===== config.mk =====
export PLATFORM = asap7
export DESIGN_NAME = jump_physics
export DESIGN_NICKNAME = d
export VERILOG_FILES = /design/src/rtl/jump_physics.sv
export SDC_FILE = /design/constraint.sdc
export NUM_CORES = 1
export LEC_CHECK = 0
export BUFFER_PORTS_ARGS = -buffer_cell BUFx2_ASAP7_75t_R
export CELL_PAD_IN_SITES_DETAIL_PLACEMENT = 0
export CELL_PAD_IN_SITES_GLOBAL_PLACEMENT = 1
export CORE_MARGIN = 2.5
export CORE_UTILIZATION = 40
export CORNER = TC
export DETAILED_ROUTE_END_ITERATION = 7
export PLACE_DENSITY_LB_ADDON = 0.12
export SLEW_MARGIN = 20
export SYNTH_ARGS = -nofsm -noshare
export SYNTH_HDL_FRONTEND = slang
export SYNTH_SLANG_ARGS = --single-unit

===== constraint.sdc =====
# times in ps, capacitances in fF
create_clock -name clk -period 536 [get_ports clk]
set_input_delay 107.2 -clock clk [delete_from_list [all_inputs] [get_ports clk]]
set_output_delay 107.2 -clock clk [all_outputs]
set_load 2 [all_outputs]

===== src/rtl/jump_physics.sv =====
// Platformer jump physics: GROUND/AIR state machine advancing height and velocity once per tick.
// Optional macro JUMP_FASTFALL_EN adds extra gravity while ducking in the air.
module jump_physics #(
  parameter int W          = 11,
  parameter int G          = 1,
  parameter int JUMP_VEL   = 20,
  parameter int JUMP_CUT   = 8,
  parameter int MAX_FALL   = 20,
  parameter int FASTFALL_G = 3
) (
  input  logic         clk,
  input  logic         rst,
  input  logic         tick,
  input  logic         jump,
  input  logic         duck,
  output logic [W-1:0] height,
  output logic [W-1:0] velocity,
  output logic         airborne,
  output logic         landed
);

  localparam int XW = W + 2;
  localparam logic signed [XW-1:0] G_X        = XW'(G);
  localparam logic signed [XW-1:0] CUT_X      = XW'(JUMP_CUT);
  localparam logic signed [XW-1:0] NEG_FALL_X = XW'(-MAX_FALL);
  localparam logic signed [XW-1:0] H_MAX_X    = XW'((2 ** W) - 1);
  localparam logic signed [XW-1:0] ZERO_X     = '0;

  typedef enum logic {GROUND, AIR} state_t;

  state_t         state_reg;
  logic [W-1:0]   height_reg;
  logic [W-1:0]   velocity_reg;
  logic           airborne_reg;
  logic           landed_reg;
  logic           cut_done_reg;

  logic signed [XW-1:0] h_ext, v_ext, h_sum, v_grav, v_next, h_next, ff_term;
  logic                 cut_now;

`ifdef JUMP_FASTFALL_EN
  localparam logic signed [XW-1:0] FF_X = XW'(FASTFALL_G);
  assign ff_term = duck ? FF_X : ZERO_X;
`else
  logic unused_duck;
  assign unused_duck = duck;
  assign ff_term     = ZERO_X;
`endif

  always_comb begin
    h_ext   = $signed({2'b00, height_reg});
    v_ext   = $signed({{2{velocity_reg[W-1]}}, velocity_reg});
    h_sum   = h_ext + v_ext;
    // Early release caps upward speed once per jump, overriding gravity on that tick.
    cut_now = !jump && !cut_done_reg && (v_ext > CUT_X);
    v_grav  = v_ext - G_X - ff_term;
    v_next  = cut_now ? CUT_X : v_grav;
    if (v_next < NEG_FALL_X) v_next = NEG_FALL_X;
    h_next  = (h_sum > H_MAX_X) ? H_MAX_X : h_sum;
  end

  always_ff @(posedge clk) begin
    if (rst) begin
      state_reg    <= GROUND;
      height_reg   <= '0;
      velocity_reg <= '0;
      airborne_reg <= 1'b0;
      landed_reg   <= 1'b0;
      cut_done_reg <= 1'b0;
    end else begin
      landed_reg <= 1'b0;
      if (tick) begin
        case (state_reg)
          GROUND: begin
            height_reg <= '0;
            if (jump) begin
              velocity_reg <= W'(JUMP_VEL);
              airborne_reg <= 1'b1;
              cut_done_reg <= 1'b0;
              state_reg    <= AIR;
            end else begin
              velocity_reg <= '0;
            end
          end
          AIR: begin
            if (h_sum <= ZERO_X) begin
              height_reg   <= '0;
              velocity_reg <= '0;
              airborne_reg <= 1'b0;
              landed_reg   <= 1'b1;
              state_reg    <= GROUND;
            end else begin
              height_reg   <= h_next[W-1:0];
              velocity_reg <= v_next[W-1:0];
              if (cut_now) cut_done_reg <= 1'b1;
            end
          end
          default: state_reg <= GROUND;
        endcase
      end
    end
  end

  assign height   = height_reg;
  assign velocity = velocity_reg;
  assign airborne = airborne_reg;
  assign landed   = landed_reg;

endmodule


Yosys cells after proc, flatten, opt, wreduce, memory -nomap -nowiden
Index checks and enable logic that the tools add are counted.
W data, S select, Z words.
{ "word_totals": {"reg_bits": 26, "latchBits": 0, "mem_bits_rw": 0, "romBits": 0, "in_bits": 5, "out_inout_bits": 24, "elab_cells": 44, "n_memories": 0} }
{ "op_classes": {"addsub": 2, "n_mul": 0, "div_mod_pow": 0, "order_cmp": 4, "eq_ne": 4, "shift": 0, "mux": 19, "bitwise_logic": 2, "n_reduce_logical": 7} }
{ "ops": {"columns": ["operator", "n"], "rows": [
  ["$mux W11", 4],
  ["$pmux W11 S2", 2],
  ["$add A12 B11 Y13", 1],
  ["$gt A13 B12 Y1 const B", 1],
  ["$le A13 B1 Y1 const B", 1],
  ["$lt A13 B6 Y1 const B", 1],
  ["$mux W13", 1],
  ["$sub A11 B2 Y12 const B", 1],
  ["$gt A11 B5 Y1 const B", 1],
  ["$mux W1", 8],
  ["$pmux W1 S2", 3],
  ["$mux W5", 1],
  ["$ne A2 B1 Y1 const B", 2],
  ["$ne A2 B2 Y1 const B", 2],
  ["$reduce_and A4 Y1", 1],
  ["$reduce_and A3 Y1", 1],
  ["$reduce_or A3 Y1", 1],
  ["$logic_and A1 B1 Y1", 2],
  ["$logic_not A1 Y1", 2],
  ["$not A1 Y1", 2]
]} }

Longest topological paths before layout
Gate-level depths: netlist of the first run.
{ "depth": {"depth_word": 8, "mapped_depth": 12, "ltp_nobuf": 10} }

Worst setup path after synthesis of the first run
No wires, ideal clock.
{ "synth_timing": {"path_kind": "flip-flop to flip-flop", "start": "register velocity_reg[0] (netlist: velocity[0])", "end": "register velocity_reg[1] (netlist: velocity[1])", "setup_ps": 5.7, "arrival_time_ps": 439.6, "required_ps": 530.3, "slack_ps": 90.7, "path_stages_with_launch": 13, "path_buffers": 2, "period_less_slack_ps": 445.3, "cell_sequence": "DFFHQNx1 > BUFx2 > OR2x2 > FAx1 > INVx1 > AO221x1 > AO211x2 > OA211x2 > OR4x1 > OR5x1 > BUFx6f > OA211x2 > OA21x2"} }
{ "synth_between": {"elab_chain_len": 7, "word_cells_on_any_way": 10, "classes_between": "2 x add/sub; 3 x order compare; 4 x mux; 1 x reduce/logical"} }
{ "synth_lines": {"columns": ["element", "line", "text"], "rows": [
  ["from (decl)", "33", "logic [W-1:0] velocity_reg;"],
  ["from (signal assigned)", "77", "velocity_reg <= W'(JUMP_VEL);"],
  ["from (signal assigned)", "94", "velocity_reg <= v_next[W-1:0];"],
  ["$gt A11 B5 Y1", "55", "cut_now = !jump && !cut_done_reg && (v_ext > CUT_X);"],
  ["$logic_and A1 B1 Y1", "55", null],
  ["$mux W13", "57", "v_next = cut_now ? CUT_X : v_grav;"],
  ["$lt A13 B6 Y1", "58", "if (v_next < NEG_FALL_X) v_next = NEG_FALL_X;"],
  ["$mux W11", "58", null],
  ["$mux W11 (*)", "86", "if (h_sum <= ZERO_X) begin"],
  ["$pmux W11 S2 (*)", "73", "case (state_reg)"]
]} }
Mark *: on every way between the ends. The rest lies on a longest branch, timed or not.
A chain may end at the register's enable or synchronous reset.

Worst setup path after layout of the first run
{ "layout_timing": {"start": "register height_reg[0] (netlist: height[0])", "end": "register velocity_reg[2] (netlist: velocity[2])"} }
{ "layout_between": {"elab_chain_len": 4} }
{ "layout_lines": {"columns": ["element", "line", "text"], "rows": [
  ["from (decl)", "32", "logic [W-1:0] height_reg;"],
  ["from (signal assigned)", "93", "height_reg <= h_next[W-1:0];"],
  ["$add A12 B11 Y13", "53", "h_sum = h_ext + v_ext;"],
  ["$le A13 B1 Y1", "86", null],
  ["$mux W11", "86", null],
  ["$pmux W11 S2", "73", null]
]} }
Every way passes these cells.

==> results.cfg, run 1 <==
[min_path]
holdPathStages = 2
hp-class = in -> reg

[synth]
synth_simple_gate_area_share_pct = 27.95
synth_comb_area_leader = compound AO/OA/AOI/OAI gates
synth-xor-area-share_pct = 8.553
syn_avg_cell_area_um2 = 0.1193
synth_area_um2 = 33.75
synth_nets = 289
syn_inst = 283
synth_seq_cells = 26
synth_fa_ha_area_share_pct = 2.549
seq_area_frac_synth_pct = 22.46
yosysWarnings = 1
synth_compound_area_share_pct = 29.76
synth_cell_types = 37

[worst_setup_path]
r2r_cells = 11
worstPathRequired_ps = 591
cp_data_arrival_time_ps = 505
criticalPathCategory = reg -> reg
crit_top_cell = OA211x2
ff2ff_setup_slack_ps = 86
crit_chain = OR2x2, FAx1, INVx1, AO221x1, AO211x2, OA211x2, OR4x1, OR5x1, BUFx3, AO21x1, OA211x2
crit_buf_inv = 2
cp_top_family = compound AO/OA/AOI/OAI gates
cpMaxStageDelayCell = DFFHQNx1
cp_num_cells = 11
cpPeakStageDelay_ps = 73
critPathMaxFanout = 11
cp-end-kind = register
cp-start-kind = register

[floorplan]
coreArea_um2 = 81.31
fp.dieH_um = 14.19
ios = 29
initial_core_util_pct = 41.51
die_w_um = 14.19
die_area_um2 = 201.2
fp-row-count = 33

[clock_tree]
postCtsSetupRepairBufs = 0
cts_made_buffers = 3
cts_hold_buffers = 0
cts-root-buf = BUFx2
clock_latency_ps = 54
ctsHtreeMaxLevel = 1
clk_path_buf_depth = 2
clock_sink_count = 26
cts_tree = built
path_clk_slew_ps = 51
cts_resized = 0

[sta]
max_slew_margin_pct = 66.15
fin_crit_ps = 450.2
finalCritPeriodShare_pct = 83.99
maxSlewViolCount = 0
finalSetupViolCount = 0
finalClockSkew_ps = 6.381
fmax_mhz = 2221
rsz0062_at_grt = no
hold_viol_final = 0
tightest_slew_ps = 108.3
finalSetupTns_ps = 0

[pwr]
power_switching_uw = 51.79
power_frac_comb_pct = 38.4
peakVddDrop_uv = 1173
p_seq_share_pct = 42.3
p_leak_uw = 0.03648
power.share.clock_pct = 19.4
p_per_area_nw_per_um2 = 3960
intPower_uw = 94.87
p_sw_share_pct = 35.31

[global_routing]
grt_max_degree = 25
use_m4_pct = 1.511
top_usage_layer = M2
grt_pass1_wl_mm = 1.208
groute.usage.overall_pct = 4.713
grt_util_m3_pct = 9.902
overflow = 0
grt_pass1_vias = 2410
grtUsagem2_pct = 10.27

[detailed_routing]
num_vias = 2550
drt_pre_antenna_iters = 3
drt-total-wl_um = 784
wire_per_inst_um = 2.130
final_antenna_net_count = 0
drc = 0
post_drt_via_cell_ratio = 6.929
drt-initial-drc-count = 55

[place]
place_inst = 364
gp_congestion = 0.5453
dpl_cell_area_um2 = 36.71
post-dp-hpwl_um = 613.1
port_buffers = 27

[cells_and_area]
fillers = 504
final_cells = 368
drive_gt1_share_pct = 41.06
num_antenna_cells = 0
area_delta_synth_final_pct = 9.762
final_cell_mix = INVx1, BUFx2, DFFHQNx1, OA21x2, AND3x1
final_util_pct = 45.56
layout.nets = 309
final_area_um2 = 37.05

[run]
max_cap_violations = 0

[run_status]
status = finished clean
[power by group through the flow]
stage	logic [µW]	clock network, µW	registers (µW)
after detailed placement	56.5	0	64.7
final	56.3	28.4	62.0
after global placement	56.6	0	64.7
after global routing	59.5	30.5	62.2
after CTS	56.9	29.0	62.1
after floorplan	51.5	0	63.0
[synth_stat cells (all sizes together)]
cell type | count | area [µm²]
OR4 | 3 | 0.3062
AOI221 | 4 | 0.8165
FA | 1 | 0.2041
BUF | 20 | 1.633
XOR2 | 8 | 1.283
OA31 | 2 | 0.4374
AO22 | 2 | 0.2624
NAND3 | 3 | 0.4811
AOI22 | 2 | 0.2916
AND3 | 18 | 1.575
AO221 | 1 | 0.1458
AOI21 | 3 | 0.3499
AND4 | 6 | 0.6124
AOI211 | 3 | 0.5249
NAND2 | 15 | 1.312
OR3 | 11 | 0.9623
DFFHQN | 26 | 7.582
AO32 | 11 | 1.283
NOR2 | 13 | 1.137
AO211 | 1 | 0.2333
INV | 30 | 1.312
OA211 | 9 | 1.050
OR2 | 14 | 1.225
XNOR2 | 10 | 1.604
NOR3 | 1 | 0.1604
AO21 | 12 | 1.050
OAI21 | 6 | 0.6998
MAJ | 5 | 0.6561
AND5 | 2 | 0.2333
OAI22 | 1 | 0.1458
OA21 | 23 | 2.347
OA222 | 1 | 0.1750
AO31 | 1 | 0.2333
OR5 | 4 | 0.4666
AND2 | 11 | 0.9623
[worst reg2reg max path: stages (launching register included)]
cell	delay, ps
DFFHQNx1	73
OR2x2	35
FAx1	31
INVx1	22
AO221x1	40
AO211x2	33
OA211x2	41
OR4x1	36
OR5x1	48
BUFx3	31
AO21x1	31
OA211x2	32
[cells by family after synthesis]
group	count (synthesis)
AND/OR/NAND/NOR	101
AO/OA/AOI/OAI	82
buffers and inverters	50
flip-flops	26
XOR/XNOR	18
adder cells (fa/ha/maj)	6
[stage by stage]
step | power [µW] | worst slack, ps | hold WS [ps]
2_1_floorplan | 114.6 | 90.69 | 69.29
3_3_place_gp | 121.3 | 91.67 | 71.69
3_5_place_dp | 121.3 | 92.25 | 72.42
4_1_cts | 147.9 | 88.86 | 58.93
5_1_grt | 152.2 | 71.33 | 57.89
6_report | 146.7 | 85.79 | 60.30
[metal layers]
layer	up-vias	wire [µm]
M7	-	0
M6	0	0
M5	0	21
M4	21	55
M3	90	387
M2	1393	320
M1	1046	-
[path summary, 6_finish.rpt]
check | startpoint | end
hold reg to reg | cut_done_reg | cut_done_reg
setup / recovery | height[0] | velocity[2]
hold / removal | rst | cut_done_reg
setup reg to reg | height[0] | velocity[2]
[layout make-up]
cell class,instances,area [µm²],share of cell area [%]
multi-input combinational,207,23.23,62.69
sequential,26,7.582,20.46
timing repair buffer,35,2.668,7.202
tap,66,1.925,5.195
inverter,30,1.312,3.542
clock buffer,4,0.3353,0.9052
Note: power is estimated with default switching activity, not from simulation.
==> inputs of run 2 (changes only) <==
clock period = 390 ps   (was 536 ps; I/O delays follow)
==> results.cfg, run 2 (synthesis gave the netlist of run 1 again) <==
[floorplan]
coreArea_um2 = 81.31
initial_core_util_pct = 41.51
fp-row-count = 33
fp.dieH_um = 14.19
ios = 29
die_w_um = 14.19
die_area_um2 = 201.2

[worst_setup_path]
cp-start-kind = register
r2r_cells = 10
cp_data_arrival_time_ps = 484
critPathMaxFanout = 12
cpPeakStageDelay_ps = 72
criticalPathCategory = reg -> reg
cpMaxStageDelayCell = OR5x2
cp-end-kind = register
crit_chain = OR2x2, FAx1, INVx1, AO221x1, AO211x2, AND3x1, OR5x1, OR5x2, AND2x4, AO32x1
worstPathRequired_ps = 446

[sta]
finalClockSkew_ps = 5.004
setup_slack_ps = -37.88
worst_hold_slack_ps = 31.84
rsz0062_at_grt = yes
fmax_mhz = 2337
hold_viol_final = 0
finalSetupTns_ps = -749.9
finalSetupViolCount = 25
fin_crit_ps = 427.9
finalCritPeriodShare_pct = 109.7
max_slew_margin_pct = 65.05
tightest_slew_ps = 111.8
maxSlewViolCount = 0

[global_routing]
groute.usage.overall_pct = 4.807
grt_pass1_wl_mm = 1.257
grt_max_degree = 25
overflow = 0
grt_pass1_vias = 2533

[place]
post-dp-hpwl_um = 629.8
place_inst = 395
port_buffers = 27
gp_congestion = 0.5477
dpl_cell_area_um2 = 39.48

[detailed_routing]
final_antenna_net_count = 0
drt-initial-drc-count = 42
wire_per_inst_um = 2.005
drc = 0
drt_pre_antenna_iters = 4
post_drt_via_cell_ratio = 6.789
drt-total-wl_um = 800
num_vias = 2709

[run_status]
status = finished with violations
violations = setup timing

[cells_and_area]
area_delta_synth_final_pct = 18.40
final_area_um2 = 39.96
num_antenna_cells = 0
final_cells = 399
final_cell_mix = BUFx3, INVx1, BUFx2, DFFHQNx1, OA21x2
layout.nets = 340
drive_gt1_share_pct = 46.85
mostFrequentLayoutCell = BUFx3

[clock_tree]
clk_path_buf_depth = 2
path_clk_slew_ps = 50
clock_sink_count = 26
cts_hold_buffers = 0
ctsHtreeMaxLevel = 1
cts_made_buffers = 3
clock_latency_ps = 53
cts-root-buf = BUFx2
cts_tree = built

[pwr]
p_per_area_nw_per_um2 = 5167
p_leak_uw = 0.04283
peakVddDrop_uv = 1486

[run]
max_cap_violations = 0

[min_path]
hp-class = in -> reg
holdPathStages = 2
-- run 2: cell types whose count changed in the layout (fill, tap and decap cells not counted), sizes merged --
cell	previous run	this run
INV	30	31
BUF	39	69
-- run 2: through the flow --
| stage | utilization (%) | setup WS, ps | total power [µW] |
|---|---|---|---|
| after floorplan | - | -45.25 | 157.8 |
| after global placement | 48.56 | -43.92 | 172.4 |
| after detailed placement | 48.56 | -47.49 | 172.0 |
| after CTS | 49.08 | -38.61 | 206.4 |
| after global routing | 49.15 | -48.49 | 214.9 |
| final | 49.15 | -37.88 | 206.5 |
-- run 2: worst max-delay path: cells and delay by family, from the launching register on --
family / cells / cell delay, ps
buffers and inverters: 1 / 21
AOI/OAI and AO/OA: 3 / 103
and+or+nand+nor: 5 / 208
DFF: 1 / 62
adders and majority gates: 1 / 31
-- run 2: where the power goes --
part / internal (µW) / switching (µW)
clock: 9.18 / 26.6
combinational: 42.8 / 44.3
sequential: 81.5 / 2.05
total: 133 / 73.0
-- run 2: timing repair --
item,in CTS,in global routing
setup buffers,0,0
endpoints found under the hold margin,0,0
pin swaps,6,4
resized for setup,3,1
setup endpoints to repair,25,25
-- run 2: area by class of cell --
cell class                      instances  area, µm²
Fill cell                             485      41.35
Tap cell                               66      1.925
Timing Repair Buffer                   66      5.555
Sequential cell                        26      7.582
Clock inverter                          1    0.07290
Multi-Input combinational cell        207      23.30
Inverter                               30      1.312
Clock buffer                            3     0.2187
-- run 2: path summary, 6_finish.rpt --
kind / from / end / slack [ps]
max: height[0] / height[7] / -38
min: rst / cut_done_reg / 32
max reg2reg: height[0] / height[7] / -38
min reg2reg: cut_done_reg / cut_done_reg / 72
-- run 2: per-layer routing --
metal / GRT usage, % / vias to the layer above / routed length (µm)
M1: - / 1108 / -
M2: 10.77 / 1478 / 332
M3: 9.856 / 104 / 390
M4: 1.610 / 19 / 58
M5: 0.9115 / 0 / 18
M6: 0 / 0 / 0
M7: 0 / - / 0
==> inputs of run 3 (changes only) <==
CELL_PAD_IN_SITES_DETAIL_PLACEMENT = unset   (was 0)
CELL_PAD_IN_SITES_GLOBAL_PLACEMENT = unset   (was 1)
CORE_MARGIN = unset   (was 2.5)
SKIP_CTS_REPAIR_TIMING = 1   (was unset)
==> results.cfg, run 3 (synthesis gave the netlist of run 1 again) <==
[cells_and_area]
num_antenna_cells = 0
regArea_um2 = 7.582
final_area_um2 = 41.09
mostFrequentLayoutCell = BUFx3
multi_input_area_um2 = 23.44
final_util_pct = 50.53
final_cells = 410
layout.nets = 351
final_cell_mix = BUFx3, INVx1, BUFx2, DFFHQNx1, OA21x2
drive_gt1_share_pct = 48.55
fillers = 492
area_delta_synth_final_pct = 21.73

[sta]
finalCritPeriodShare_pct = 109.6
maxSlewViolCount = 0
finalSetupTns_ps = -668.7
rsz0062_at_grt = yes
fin_crit_ps = 427.3
fmax_mhz = 2340
tightest_slew_ps = 108.7
hold_viol_final = 0
finalSetupViolCount = 24
max_slew_margin_pct = 66.03
setup_slack_ps = -37.32
finalClockSkew_ps = 5.034

[clock_tree]
cts-root-buf = BUFx2
clock_sink_count = 26
clock_latency_ps = 54
path_clk_slew_ps = 49
ctsHtreeMaxLevel = 1
clk_path_buf_depth = 2
cts_made_buffers = 3
cts_tree = built

[place]
port_buffers = 27
post-dp-hpwl_um = 598.4
gp_congestion = 0.5652
dpl_cell_area_um2 = 40.12
preCtsSetupSlack_ps = -44.59
place_inst = 401

[worst_setup_path]
cp-end-kind = register
criticalPathCategory = reg -> reg
worstPathRequired_ps = 448
cp_data_arrival_time_ps = 485
cp-start-kind = register
critPathMaxFanout = 6

[min_path]
hp-class = in -> reg

[detailed_routing]
drt-total-wl_um = 771
drt_pre_antenna_iters = 4
final_antenna_net_count = 0
wire_per_inst_um = 1.880
num_vias = 2784
post_drt_via_cell_ratio = 6.790
drc = 0
drt-initial-drc-count = 50

[floorplan]
die_w_um = 11.19
fp.dieH_um = 11.19
fp-row-count = 33
coreArea_um2 = 81.31
die_area_um2 = 125.1
initial_core_util_pct = 41.51
ios = 29

[pwr]
p_per_area_nw_per_um2 = 5278
peakVddDrop_uv = 1543
p_leak_uw = 0.04474

[run_status]
status = finished with violations
violations = setup timing

[global_routing]
overflow = 0
grt_pass1_vias = 2575
groute.usage.overall_pct = 7.416
grt_max_degree = 25
grt_pass1_wl_mm = 1.206

[run]
max_cap_violations = 0
==> run 3: cell types whose count changed in the layout (fill, tap and decap cells not counted), sizes merged <==
cell | previous run | this run
AND2 | 11 | 12
BUF | 69 | 80
INV | 31 | 30
==> run 3: path summary, 6_finish.rpt <==
check / start / end / slack [ps] / cells past startpoint
max reg2reg: height[0] / velocity[1] / -37 / 11
min: rst / cut_done_reg / 33 / 2
min reg2reg: cut_done_reg / cut_done_reg / 74 / 2
max: height[0] / velocity[1] / -37 / 11
==> run 3: area by class of cell <==
type / count / share of cell area (%)
Clock buffer: 4 / 0.8162
Multi-Input combinational cell: 208 / 57.06
Sequential cell: 26 / 18.45
Timing Repair Buffer: 76 / 15.79
Inverter: 30 / 3.194
Tap cell: 66 / 4.684
==> run 3: stage by stage <==
step	hold WS (ps)	total power, µW
2_1_floorplan	69.29	157.8
3_3_place_gp	72.62	176.0
3_5_place_dp	73.67	176.1
4_1_cts	32.52	212.1
5_1_grt	30.71	223.1
6_report	32.63	216.8
==> run 3: routing by layer <==
layer  wire [µm]  vias to the layer above  track usage (%)
M7             0                        -                0
M6             0                        0                0
M5            12                        0            1.146
M4            31                       20            1.396
M3           395                       87            16.08
M2           331                     1546            16.87
M1             -                     1131                -
==> run 3: power breakdown <==
group / total [µW] / switching (µW) / internal, µW / leakage (µW)
logic: 93.9 / 46.2 / 47.7 / 0.0387
registers: 83.8 / 2.25 / 81.5 / 0.00572
clock network: 39.1 / 26.4 / 12.7 / 0.000341
total: 217 / 74.9 / 142 / 0.0447
==> run 3: worst max-delay path, cell delays in order, from the launching register on <==
cell      delay (ps)
DFFHQNx1          63
OR2x2             31
FAx1              31
INVx1             20
AO221x1           40
AO211x2           32
OA211x2           38
OR4x1             38
OR5x2             53
BUFx6f            24
OA211x2           36
OA21x2            24
